[src/rtl/cpu_pkg.sv]
// Shared CPU definitions: NOP encoding, default fetch addresses and the fetch FSM states.
package cpu_pkg;

  localparam logic [31:0] NOP              = 32'h0000_0013;
  localparam logic [31:0] DEFAULT_RESET_PC = 32'h0000_0000;
  localparam logic [31:0] DEFAULT_HALT_PC  = 32'h0000_0400;

  typedef enum logic {
    RUN  = 1'b0,
    HALT = 1'b1
  } fsm_state_e;

endpackage

[src/rtl/if_id_reg.sv]
// IF/ID pipeline register with flush, hold and load controls.
// Control priority is reset > flush > hold > load; with no control asserted, the contents are kept.
module if_id_reg
  import cpu_pkg::*;
(
  input  logic        clk,
  input  logic        rstn,
  input  logic        load,
  input  logic        flush,
  input  logic        hold,
  input  logic [31:0] pc_d,
  input  logic [31:0] inst_d,
  output logic        valid,
  output logic [31:0] pc,
  output logic [31:0] inst
);

  always_ff @(posedge clk) begin
    if (!rstn || flush) begin
      valid <= 1'b0;
      pc    <= 32'h0000_0000;
      inst  <= NOP;
    end else if (hold) begin
      valid <= valid;
      pc    <= pc;
      inst  <= inst;
    end else if (load) begin
      valid <= 1'b1;
      pc    <= pc_d;
      inst  <= inst_d;
    end
  end

endmodule

[src/rtl/if_stage.sv]
// Instruction fetch stage: PC register, RUN/HALT fetch FSM, fetch counter and IF/ID register.
// IF_ID_valid has no ready: a slot is consumed at every edge where stall is low.
module if_stage
  import cpu_pkg::*;
#(
  parameter logic [31:0] RESET_PC = DEFAULT_RESET_PC,
  parameter logic [31:0] HALT_PC  = DEFAULT_HALT_PC
) (
  input  logic        clk,
  input  logic        rstn,
  output logic [31:0] PC_out,
  input  logic [31:0] inst_in,
  input  logic        stall,
  input  logic        redirect_valid,
  input  logic [31:0] redirect_pc,
  output logic        IF_ID_valid,
  output logic [31:0] IF_ID_PC,
  output logic [31:0] IF_ID_Inst,
  output logic        halted,
  output logic [31:0] fetch_cnt,
  output fsm_state_e  state_dbg
);

  fsm_state_e  state, state_next;
  logic [31:0] pc_q, pc_next;
  logic [31:0] cnt_q, cnt_next;
  logic        ifid_load, ifid_flush, ifid_hold;

  always_ff @(posedge clk) begin
    if (!rstn) begin
      state <= RUN;
      pc_q  <= RESET_PC;
      cnt_q <= 32'h0000_0000;
    end else begin
      state <= state_next;
      pc_q  <= pc_next;
      cnt_q <= cnt_next;
    end
  end

  always_comb begin
    state_next = state;
    pc_next    = pc_q;
    cnt_next   = cnt_q;
    ifid_load  = 1'b0;
    ifid_flush = 1'b0;
    ifid_hold  = 1'b0;
    if (redirect_valid) begin
      // Redirect beats stall and also leaves HALT.
      pc_next    = redirect_pc & 32'hFFFF_FFFC;
      ifid_flush = 1'b1;
      state_next = RUN;
    end else if (state == HALT) begin
      ifid_flush = 1'b1;
    end else if (stall) begin
      ifid_hold = 1'b1;
    end else if (pc_q == HALT_PC) begin
      // The instruction at HALT_PC is never delivered.
      state_next = HALT;
      ifid_flush = 1'b1;
    end else begin
      ifid_load = 1'b1;
      pc_next   = pc_q + 32'd4;
      cnt_next  = cnt_q + 32'd1;
    end
  end

  if_id_reg u_if_id_reg (
    .clk    (clk),
    .rstn   (rstn),
    .load   (ifid_load),
    .flush  (ifid_flush),
    .hold   (ifid_hold),
    .pc_d   (pc_q),
    .inst_d (inst_in),
    .valid  (IF_ID_valid),
    .pc     (IF_ID_PC),
    .inst   (IF_ID_Inst)
  );

  assign PC_out    = pc_q;
  assign fetch_cnt = cnt_q;
  assign halted    = (state == HALT);
  assign state_dbg = state;

endmodule

[config.mk]
export PLATFORM = asap7
export DESIGN_NAME = if_stage
export DESIGN_NICKNAME = d
export VERILOG_FILES = /design/src/rtl/cpu_pkg.sv /design/src/rtl/if_id_reg.sv /design/src/rtl/if_stage.sv
export SDC_FILE = /design/constraint.sdc
export NUM_CORES = 1
export LEC_CHECK = 0
export ABC_AREA = 1
export BUFFER_PORTS_ARGS = -buffer_cell BUFx2_ASAP7_75t_R
export CORE_MARGIN = 1.5
export CORE_UTILIZATION = 53
export CORNER = BC
export CTS_BUF_LIST = BUFx8_ASAP7_75t_R
export CTS_CLUSTER_DIAMETER = 5
export CTS_CLUSTER_SIZE = 25
export DETAILED_ROUTE_END_ITERATION = 10
export GPL_ROUTABILITY_DRIVEN = 0
export GPL_TIMING_DRIVEN = 0
export PLACE_DENSITY = 0.8
export SLEW_MARGIN = 40
export SYNTH_ARGS = -nofsm -noshare
export SYNTH_HDL_FRONTEND = slang
export SYNTH_SLANG_ARGS = --single-unit
[constraint.sdc]
# times in ps, capacitances in fF
create_clock -name clk -period 270 [get_ports clk]
set_input_delay 67.5 -clock clk [delete_from_list [all_inputs] [get_ports clk]]
set_output_delay 67.5 -clock clk [all_outputs]
set_load 10 [all_outputs]
[After elaboration in Yosys (flattened, before gate mapping)]
Cells that the tools add are included.
Operators by class
  bitwise logic cells: 6
  $add $sub $neg: 2
  equal/unequal tests: 4
  reductions and logical operators: 7
  mux-type cells: 15
Operators with widths (count)
  32-bit two-way mux: 4
  32-bit by 1-bit adder with 32-bit output (second input constant): 1
  32-bit by 3-bit adder with 32-bit output (second input constant): 1
  32-bit by 11-bit == test with 1-bit output (second input constant): 1
  1-bit two-way mux: 11
  1-bit NOT: 6
  3-bit AND reduction: 2
  2-bit inequality test (second input constant): 2
  4-bit AND reduction: 1
  2-bit by 1-bit inequality test with 1-bit output (second input constant): 1
  2-bit AND reduction: 1
  2-bit OR reduction: 1
  1-bit logical NOT: 1
  1-bit logical OR: 1
Storage, ports and cells
  register bits: 130
  word-level logic and storage cells: 41
  input bits: 68
  output and inout port bits: 131

[Depth between registers and ports, before layout]
Gate-level depths: netlist (run 1).
  depth in word-level cells: 6
  mapped depth: 12
  gate-level depth less buffers: 11

[By module]
From an unflattened synthesis (run 1), not the netlist that was laid out.
Second synthesis, totals
  cell total of the unflattened synthesis: 1008
  area total of the unflattened synthesis: 127.269 µm²
By module, submodules not included
  if_stage: sequential area each 18.371 µm², area each 74.781 µm², instances 1, cells each 645
  if_id_reg: sequential area each 18.954 µm², area each 52.488 µm², instances 1, cells each 363

[Worst setup path before layout (run 1)]
No wires, ideal clock.
  path type: in2reg
  start: input port redirect_valid
  end: register pc_q[10] (netlist: PC_out[10])
  slack: 36.9 ps
  data required time: 254.9 ps
  path buffers: 4
  setup time: 15.1 ps
  cell stages on the path: 7
  arrival time: 218.0 ps
  cell sequence: BUFx2 INVx1 BUFx2 NAND3x1 BUFx3 BUFx3 OA21x2
On the way
  cells in the longest elaborated chain, start to end: 2
  elaborated cells on any way between the ends: 5
  those cells by class: eq/ne: 3; mux: 1; reduce/logical: 1
Ends and longest elaborated chain
  from (decl): line if_stage.sv:14  | input logic redirect_valid,
  2-bit inequality test (no source line) or 2-bit by 1-bit inequality test with 1-bit output (tied branches)
  3-bit AND reduction (no source line)
  to (signal assigned): line if_stage.sv:36  | pc_q <= pc_next;
  to (decl): line if_stage.sv:25  | logic [31:0] pc_q, pc_next;
Parallel ways exist; a longest one is shown, timed or not.
A chain may end at the register's enable or synchronous reset.

[Worst setup path in the final report (run 1)]
  start: register pc_q[10] (netlist: PC_out[10])
  end: register cnt_q[7] (netlist: fetch_cnt[7])
On the way
  cells in the longest elaborated chain, start to end: 3
Ends and longest elaborated chain
  32-bit by 11-bit == test with 1-bit output: line if_stage.sv:57  | end else if (pc_q == HALT_PC) begin
  1-bit NOT (no source line)
  4-bit AND reduction (no source line)
  to (signal assigned): line if_stage.sv:37  | cnt_q <= cnt_next;
  to (decl): line if_stage.sv:26  | logic [31:0] cnt_q, cnt_next;
No other way between the ends.

==> impl_metrics.py, run 1 <==
metrics = {
    "power": {
        "p_sw_mw": 0.5164,
        "ir_drop_mv": 4.338,
        "finalPower_mw": 1.680,
        "p_comb_share_pct": 19.6,
        "p_seq_share_pct": 44.3,
        "p_int_mw": 1.164,
        "powerDensity_nw_per_um2": 12210,
        "power_switching_share_pct": 30.73,
        "leakage_nw": 84.44,
        "p_clk_share_pct": 36.0,
    },
    "setup_path": {
        "cp_slowest_stage_delay_ps": 53,
        "path_common_cell": "NAND2x1",
        "path_class": "reg -> reg",
        "cp_slowest_cell": "DFFHQNx1",
        "critPathTopFamily": "simple AND/OR/NAND/NOR gates",
        "crit_start": "PC_out[10]",
        "cp-end-kind": "flip-flop",
        "path_buf_inv": 3,
        "crit_arrival_ps": 279,
        "path_cells": "INVx3 -> NAND2x1 -> NOR2x1 -> NAND2x1 -> NOR2x1 -> NAND2x2 -> NAND3x1 -> BUFx3 -> BUFx3 -> NAND2x1 -> AOI21x1",
        "critPathRequiredTime_ps": 304,
        "r2r_cells": 11,
        "cp.depth": 11,
        "r2r_start": "PC_out[10]",
        "path_max_fanout": 10,
        "start_kind": "flip-flop",
    },
    "logic_synthesis": {
        "yosys-top-cells-count": "NAND2x1 (255), INVx1 (152), AOI21x1 (141), DFFHQNx1 (126), NOR2x1 (105)",
        "yosysSeqAreaShare_pct": 31.56,
        "yosysWarnings": 1,
        "yosysMostFrequentCell": "NAND2x1",
        "ys_seq_elements": 126,
        "synth.area.top_cells": "DFFHQNx1 (32%), NAND2x1 (19%), AOI21x1 (14%)",
        "async_flop_share_pct": 0,
        "synth_top_area_share_pct": 31.56,
        "synth_cell_types": 26,
        "synth_top_area_cell": "DFFHQNx1",
        "syn_avg_cell_area_um2": 0.1167,
        "dominantRegCellSynth": "DFFHQNx1",
        "synth_area_um2": 116.4,
        "syn-instance-count": 998,
    },
    "clock_network": {
        "clkSinkCount": 126,
        "hold_buffers": 0,
        "cts_resized": 0,
        "cts_root_buf": "BUFx8",
        "clock_path_buffers": 2,
        "insertion_delay_ps": 49,
        "clk_pin_slew_ps": 12,
        "postCtsSetupBuffers": 0,
        "cts_tree": "done",
        "cts_max_level": 4,
        "cts-buffers-inserted": 17,
    },
    "place": {
        "portBuffers": 190,
        "dpl_worst_slack_ps": 5.123,
        "post-dp-hpwl_um": 2086,
        "dp.cells": 1299,
    },
    "die": {
        "die_x_um": 17.82,
        "core_um2": 215.7,
        "die_h_um": 17.82,
        "ioPinCount": 199,
        "die_area_um2": 317.6,
        "num_rows": 54,
        "start_util_pct": 53.97,
    },
    "timing": {
        "clock.fmax_ghz": 4.086,
        "slew_viol_final": 0,
        "worstMarginPinSlew_ps": 55.65,
        "hold_viol_final": 0,
        "setup_viol": 0,
        "final.min_clock_period_ps": 244.7,
        "fin_crit_sh_pct": 90.65,
        "slew_headroom_pct": 82.61,
        "finalClockSkew_ps": 4.693,
        "rsz0062_at_grt": "no",
        "worst_slack_ps": 25.26,
        "final.setup.tns_ps": 0,
    },
    "detailed_routing": {
        "wl_per_cell_um": 1.976,
        "m2_length_um": 1079,
        "vias": 8554,
        "highest-signal-layer": "M5",
        "dr_wl_m3_um": 1180,
        "dr_wl_m4_um": 288,
        "drc": 0,
        "dr.pass1.iters": 3,
        "via_per_inst": 6.432,
        "drt_iter0_markers": 92,
        "postRouteAntennaNets": 0,
        "finalWirelength_um": 2628,
    },
    "run": {
        "drv_cap": 0,
    },
    "finish": {
        "nNetsFinal": 1278,
        "drive_above_1_share_pct": 28.89,
        "postLayoutCoreUtil_pct": 63.77,
        "layout.cells.non_filler": 1330,
        "area.growth.synth_to_final_pct": 18.14,
        "antenna_cells_inserted": 0,
    },
    "outcome": {
        "outcome": "finished clean",
    },
    "global_routing": {
        "overflow": 0,
        "grt_pass1_vias": 8050,
        "gr-usage-all-layers_pct": 10.08,
        "grt_pass1_wl_um": 4151,
        "grt_max_degree": 17,
    },
    "worst_hold_path": {
        "hold_path.class": "in -> reg",
        "hold_path_depth": 3,
        "worstHoldStart": "inst_in[4]",
    },
}
==> flip-flops by register name (all words and copies together) (netlist names) <==
signal             count
fetch_cnt             32
u_if_id_reg.pc        30
PC_out                30
halted                 1
u_if_id_reg.valid      1
u_if_id_reg.inst      32
==> through the flow <==
stage | instance area, um^2 | hold slack [ps]
after floorplan | 116.6 | 40.57
after global placement | 133.6 | 42.30
after detailed placement | 133.6 | 42.53
after CTS | 137.6 | 32.79
after global routing | 137.6 | 32.27
final | 137.6 | 34.20
==> kinds of logic (layout without fill, tap and decap cells) <==
family | after synthesis | count (layout) | share of synthesized area (%)
other | 1 | 4 | 0.03757
buffers and inverters | 211 | 432 | 10.22
AO/OA/AOI/OAI | 189 | 189 | 18.68
XOR/XNOR | 35 | 35 | 4.821
flip-flops | 126 | 126 | 31.56
AND/OR/NAND/NOR | 436 | 436 | 34.69
==> path summary, 6_finish.rpt <==
check,to,slack [ps]
max,fetch_cnt[7],25
min,u_if_id_reg.inst[4],34
max reg2reg,fetch_cnt[7],25
min reg2reg,PC_out[3],43
==> power groups by stage <==
stage	Clock (mW)	Sequential [mW]	Combinational, mW
final	0.606	0.745	0.330
after global placement	0	0.766	0.329
after CTS	0.610	0.745	0.332
after floorplan	0	0.764	0.263
after detailed placement	0	0.766	0.331
after global routing	0.634	0.745	0.342
==> routing by layer <==
metal	vias to the layer above	GRT usage, %
M6	0	0
M2	4518	24.15
M5	0	2.435
M4	106	3.788
M7	-	0
M3	481	18.92
M1	3449	-
==> placed cells by master, fill, tap and decap left out, types with 3 or more instances in the layout <==
cell type and n:
BUFx2 218, INVx1 156, AND2x2 31, NOR2x1 105, AND3x1 11, DFFHQNx1 126, AO21x1 11, INVx2 8
NOR3x1 13, TIELOx1 4, AOI21x1 141, NAND2x1 255, BUFx8 19, OAI21x1 25, OA21x2 8, XOR2x2 35
BUFx3 24, BUFx12f 3, NAND3x1 15
==> layout make-up <==
cell class	instances	area, um^2
flip-flops and latches	126	36.74
well taps	108	3.149
plain buffers	56	5.045
tie cells	4	0.1750
multi-input cells	660	67.75
inverters	155	6.853
clock inverters	12	0.6707
repair buffers	190	13.85
clock buffers	19	3.324
fillers	1197	78.16
==> tightest hold or removal path, cell delays in order <==
cell	delay, ps
BUFx2	11
NAND2x1	8
NAND3x1	6
(Power assumes the default switching activity.)
==> run 2, diff against run 1 <==
- BUFFER_PORTS_ARGS: -buffer_cell BUFx2_ASAP7_75t_R -> -buffer_cell BUFx3_ASAP7_75t_R
- SKIP_LAST_GASP: default -> 1
- clock period: 270 -> 295 ps (I/O delays scaled with it)
==> run 2 against run 1 <==
Clock power shrank 2%. Non-clock buffer count is the same. Cell count is essentially flat. Highest routed layer unchanged. Fmax grew 0.37%.
==> impl_metrics.py, run 2 (synthesis results as in run 1) <==
metrics = {
    "die": {
        "die_x_um": 17.82,
        "die_area_um2": 317.6,
        "ioPinCount": 199,
        "die_h_um": 17.82,
        "start_util_pct": 53.97,
        "core_um2": 215.7,
        "num_rows": 54,
    },
    "setup_path": {
        "critPathRequiredTime_ps": 329,
        "path_cells": "INVx3 -> NAND2x1 -> NOR2x1 -> NAND2x1 -> NOR2x1 -> NAND2x2 -> NAND3x1 -> BUFx3 -> BUFx3 -> NAND2x1 -> AOI21x1",
        "cp_slowest_stage_delay_ps": 52,
        "start_kind": "flip-flop",
        "r2r_cells": 11,
        "r2r_start": "PC_out[10]",
        "path_common_cell": "NAND2x1",
        "crit_arrival_ps": 278,
        "path_max_fanout": 10,
        "cp_slowest_cell": "DFFHQNx1",
        "r2r_end": "fetch_cnt[5]",
        "r2r_setup_slack_ps": 51,
        "cp-end-kind": "flip-flop",
        "path_class": "reg -> reg",
    },
    "global_routing": {
        "overflow": 0,
        "use_m2_pct": 24.27,
        "top_usage_layer": "M2",
        "grt_pass1_wl_um": 4122,
        "grt_max_degree": 17,
        "use_m4_pct": 4.372,
        "gr-usage-all-layers_pct": 10.05,
        "grt_pass1_vias": 7885,
        "use_m3_pct": 18.30,
    },
    "clock_network": {
        "cts_max_level": 4,
        "cts-buffers-inserted": 17,
        "hold_buffers": 0,
        "clk_pin_slew_ps": 13,
        "cts_root_buf": "BUFx8",
        "postCtsSetupBuffers": 0,
        "clock_path_buffers": 2,
        "insertion_delay_ps": 48,
        "clkSinkCount": 126,
        "cts_resized": 0,
        "cts_tree": "done",
    },
    "place": {
        "portBuffers": 190,
        "post-dp-hpwl_um": 2083,
        "placed_area_um2": 136.3,
    },
    "detailed_routing": {
        "finalWirelength_um": 2632,
        "wl_per_cell_um": 1.977,
        "via_per_inst": 6.353,
        "drt_iter0_markers": 65,
        "vias": 8456,
        "drc": 0,
        "postRouteAntennaNets": 0,
        "dr.pass1.iters": 3,
    },
    "finish": {
        "area.growth.synth_to_final_pct": 20.82,
        "drive_above_1_share_pct": 29.11,
        "antenna_cells_inserted": 0,
        "postLayoutCoreUtil_pct": 65.21,
        "final_common_cell": "NAND2x1",
        "num-fill-cells": 1187,
        "nNetsFinal": 1278,
        "most-common-layout-cells": "NAND2x1 (255), BUFx3 (214), INVx1 (154), AOI21x1 (141), DFFHQNx1 (126)",
        "final_area_um2": 140.7,
    },
    "power": {
        "leakage_nw": 90.20,
        "ir_drop_mv": 3.916,
        "powerDensity_nw_per_um2": 11320,
    },
    "run": {
        "drv_cap": 0,
    },
    "worst_hold_path": {
        "hold_path.class": "in -> reg",
        "worstHoldStart": "inst_in[1]",
        "hold_path_depth": 3,
        "whs_endpoint": "u_if_id_reg.inst[1]",
    },
    "timing": {
        "setup_viol": 0,
        "worstMarginPinSlew_ps": 56.19,
        "fin_crit_sh_pct": 82.66,
        "finalClockSkew_ps": 3.697,
        "final.min_clock_period_ps": 243.8,
        "hold_ws_ps": 37.70,
        "rsz0062_at_grt": "no",
        "final.setup.tns_ps": 0,
        "clock.fmax_ghz": 4.101,
        "hold_viol_final": 0,
        "slew_viol_final": 0,
        "slew_headroom_pct": 82.44,
    },
    "outcome": {
        "outcome": "finished clean",
    },
}
-- run 2: critical path, delay by kind of cell, from the launching register on --
family	cells	cell delay (ps)
simple gates	7	91
compound gates	1	9
flops	1	52
buf+inv	3	71
-- run 2: worst max-delay path by stage --
stage / start / endpoint
2_1_floorplan: redirect_valid / PC_out[10]
3_3_place_gp: redirect_valid / PC_out[10]
3_5_place_dp: redirect_valid / fetch_cnt[7]
4_1_cts: PC_out[2] / PC_out[16]
5_1_grt: PC_out[10] / u_if_id_reg.inst[16]
6_report: PC_out[10] / fetch_cnt[5]
-- run 2: power breakdown --
| group | internal [mW] | switching [mW] | total [mW] |
|---|---|---|---|
| sequential | 0.666 | 0.0152 | 0.681 |
| combinational | 0.111 | 0.205 | 0.315 |
| clock | 0.322 | 0.273 | 0.595 |
| total | 1.10 | 0.493 | 1.59 |
-- run 2: per-stage QoR --
step	cells	setup WS (ps)	power, mW
global route	1331	41.65	1.629
detailed placement	1299	25.47	1.017
finish	1331	51.16	1.592
CTS	1331	52.67	1.598
global placement	1299	25.39	1.016
floorplan	1001	55.63	0.9406
-- run 2: metal layers --
metal | vias up | wire, um
M2 | 4447 | 1101
M3 | 456 | 1154
M7 | - | 0
M6 | 0 | 0
M1 | 3450 | -
M5 | 0 | 77
M4 | 103 | 298
-- run 2: layout make-up --
class	count	area, um^2	area share, %
tap	108	3.149	2.239
clock buffer	20	3.499	2.487
multi-input combinational	660	67.75	48.16
sequential	126	36.74	26.12
buffer	56	5.045	3.586
clock inverter	12	0.8456	0.6011
timing repair buffer	190	16.62	11.81
inverter	155	6.853	4.871
tie	4	0.1750	0.1244
==> run 3, diff against run 2 <==
- CORE_UTILIZATION: 53 -> 52
- PLACE_DENSITY: 0.8 -> 0.82
- clock period: 295 -> 200 ps (I/O delays scaled with it)
==> run 3 against run 2 <==
The run now ends with negative setup slack unresolved. Global-route usage up 0.87 points. Total power increased by 54%. Sequential power up 47%. Critical endpoint is now u_if_id_reg.inst[26].
==> impl_metrics.py, run 3 (synthesis results as in run 1) <==
metrics = {
    "outcome": {
        "outcome": "finished with violations",
        "violations": "negative setup slack",
    },
    "clock_network": {
        "hold_buffers": 0,
        "cts-buffers-inserted": 17,
        "clock_path_buffers": 2,
        "clkSinkCount": 126,
        "clk_pin_slew_ps": 11,
        "cts_max_level": 4,
        "cts_tree": "done",
        "insertion_delay_ps": 47,
        "cts_root_buf": "BUFx8",
    },
    "timing": {
        "slew_viol_final": 0,
        "worstMarginPinSlew_ps": 53.91,
        "slew_headroom_pct": 83.15,
        "clock.fmax_ghz": 4.511,
        "worst_slack_ps": -21.67,
        "hold_ws_ps": 14.77,
        "hold_viol_final": 0,
        "setup_viol": 126,
        "rsz0062_at_grt": "yes",
        "finalClockSkew_ps": 3.375,
        "final.min_clock_period_ps": 221.7,
        "fin_crit_sh_pct": 110.8,
    },
    "finish": {
        "postLayoutCoreUtil_pct": 73.00,
        "antenna_cells_inserted": 0,
        "layout.cells.non_filler": 1398,
        "drive_above_1_share_pct": 42.09,
        "regArea_um2": 36.87,
        "nNetsFinal": 1348,
        "final_common_cell": "BUFx3",
        "area.growth.synth_to_final_pct": 36.24,
        "multi_input_area_um2": 72.43,
        "most-common-layout-cells": "BUFx3 (219), NAND2x1 (187), AOI21x1 (141), INVx1 (122), DFFHQNx1 (117)",
        "num-fill-cells": 1058,
    },
    "setup_path": {
        "crit_arrival_ps": 260,
        "critPathRequiredTime_ps": 238,
        "cp-end-kind": "flip-flop",
        "path_max_fanout": 7,
        "path_class": "reg -> reg",
        "start_kind": "flip-flop",
    },
    "global_routing": {
        "top_usage_layer": "M2",
        "grt_pass1_vias": 8382,
        "gr-usage-all-layers_pct": 10.92,
        "grt_max_degree": 17,
        "grt_pass1_wl_um": 4479,
        "overflow": 0,
        "use_m4_pct": 4.776,
        "use_m2_pct": 25.01,
        "use_m3_pct": 20.71,
    },
    "detailed_routing": {
        "wl_per_cell_um": 2.126,
        "postRouteAntennaNets": 0,
        "drc": 0,
        "dr.pass1.iters": 4,
        "vias": 9019,
        "drt_iter0_markers": 55,
        "finalWirelength_um": 2972,
        "via_per_inst": 6.451,
    },
    "die": {
        "ioPinCount": 199,
        "core_um2": 217.3,
        "die_x_um": 17.96,
        "num_rows": 54,
        "start_util_pct": 53.58,
        "die_area_um2": 322.7,
        "die_h_um": 17.96,
    },
    "place": {
        "portBuffers": 190,
        "dpl_worst_slack_ps": -42.78,
        "dp.cells": 1299,
        "post-dp-hpwl_um": 2135,
    },
    "run": {
        "drv_cap": 0,
    },
    "power": {
        "ir_drop_mv": 6.514,
        "leakage_nw": 111.9,
        "powerDensity_nw_per_um2": 15470,
    },
    "worst_hold_path": {
        "hold_path.class": "in -> reg",
    },
}
[run 3: changes by cell type in the layout (fill, tap and decap cells not counted), sizes merged]
cell / before / now
INV: 167 / 164
BUF: 266 / 336
[run 3: worst max-delay path, cell delays in order, from the launching register on]
cell and delay [ps]:
DFFHQNx2 44, NAND2x1 14, NOR2x1 12, NAND2x1 11, NOR2x1 14, NAND2x2 15, BUFx3 16, OAI21x1 12
NOR2x2 12, INVx3 11, BUFx12f 19, BUFx12f 16, AOI21x1 9
[run 3: final timing paths]
kind / startpoint / endpoint / slack, ps / depth (start not counted)
worst max-delay path: PC_out[22] / u_if_id_reg.inst[26] / -22 / 12
worst max register to register: PC_out[22] / u_if_id_reg.inst[26] / -22 / 12
worst min register to register: u_if_id_reg.valid / u_if_id_reg.valid / 48 / 2
worst min-delay path: inst_in[31] / u_if_id_reg.inst[31] / 15 / 3
[run 3: what timing repair did]
| item | 4_1_cts | 5_1_grt |
|---|---|---|
| gates resized for setup | 105 | 101 |
| gates cloned | 13 | 5 |
| pin swaps | 24 | 28 |
| endpoints found under the setup margin | 129 | 146 |
| endpoints found under the hold margin | 0 | 0 |
| setup buffers | 42 | 19 |
[run 3: power by group]
group / internal, mW / switching, mW / total, mW
combinational: 0.251 / 0.359 / 0.610
sequential: 0.985 / 0.0176 / 1.00
clock: 0.465 / 0.376 / 0.842
total: 1.70 / 0.753 / 2.45
[run 3: metal layers]
layer  routed length [um]  vias to the layer above
M1                      -                     3586
M2                   1129                     4744
M3                   1349                      587
M4                    380                      102
M5                    113                        0
M6                      0                        0
M7                      0                        -
[run 3: final cells by class]
| class | count | share of cell area, % |
|---|---|---|
| plain buffers | 49 | 4.522 |
| tie cells | 4 | 0.1103 |
| inverters | 155 | 4.688 |
| repair buffers | 267 | 17.22 |
| clock inverters | 9 | 0.3585 |
| well taps | 108 | 1.985 |
| flip-flops and latches | 126 | 23.24 |
| clock buffers | 20 | 2.206 |
| multi-input cells | 660 | 45.66 |
[run 3: through the flow]
stage	setup TNS, ps	cell area (um^2)	power (mW)
floorplan	-1824	119.9	1.412
global placement	-3458	139.7	1.523
detailed placement	-3612	139.7	1.526
CTS	-1547	153.3	2.417
global route	-2765	158.6	2.512
finish	-1975	158.6	2.454
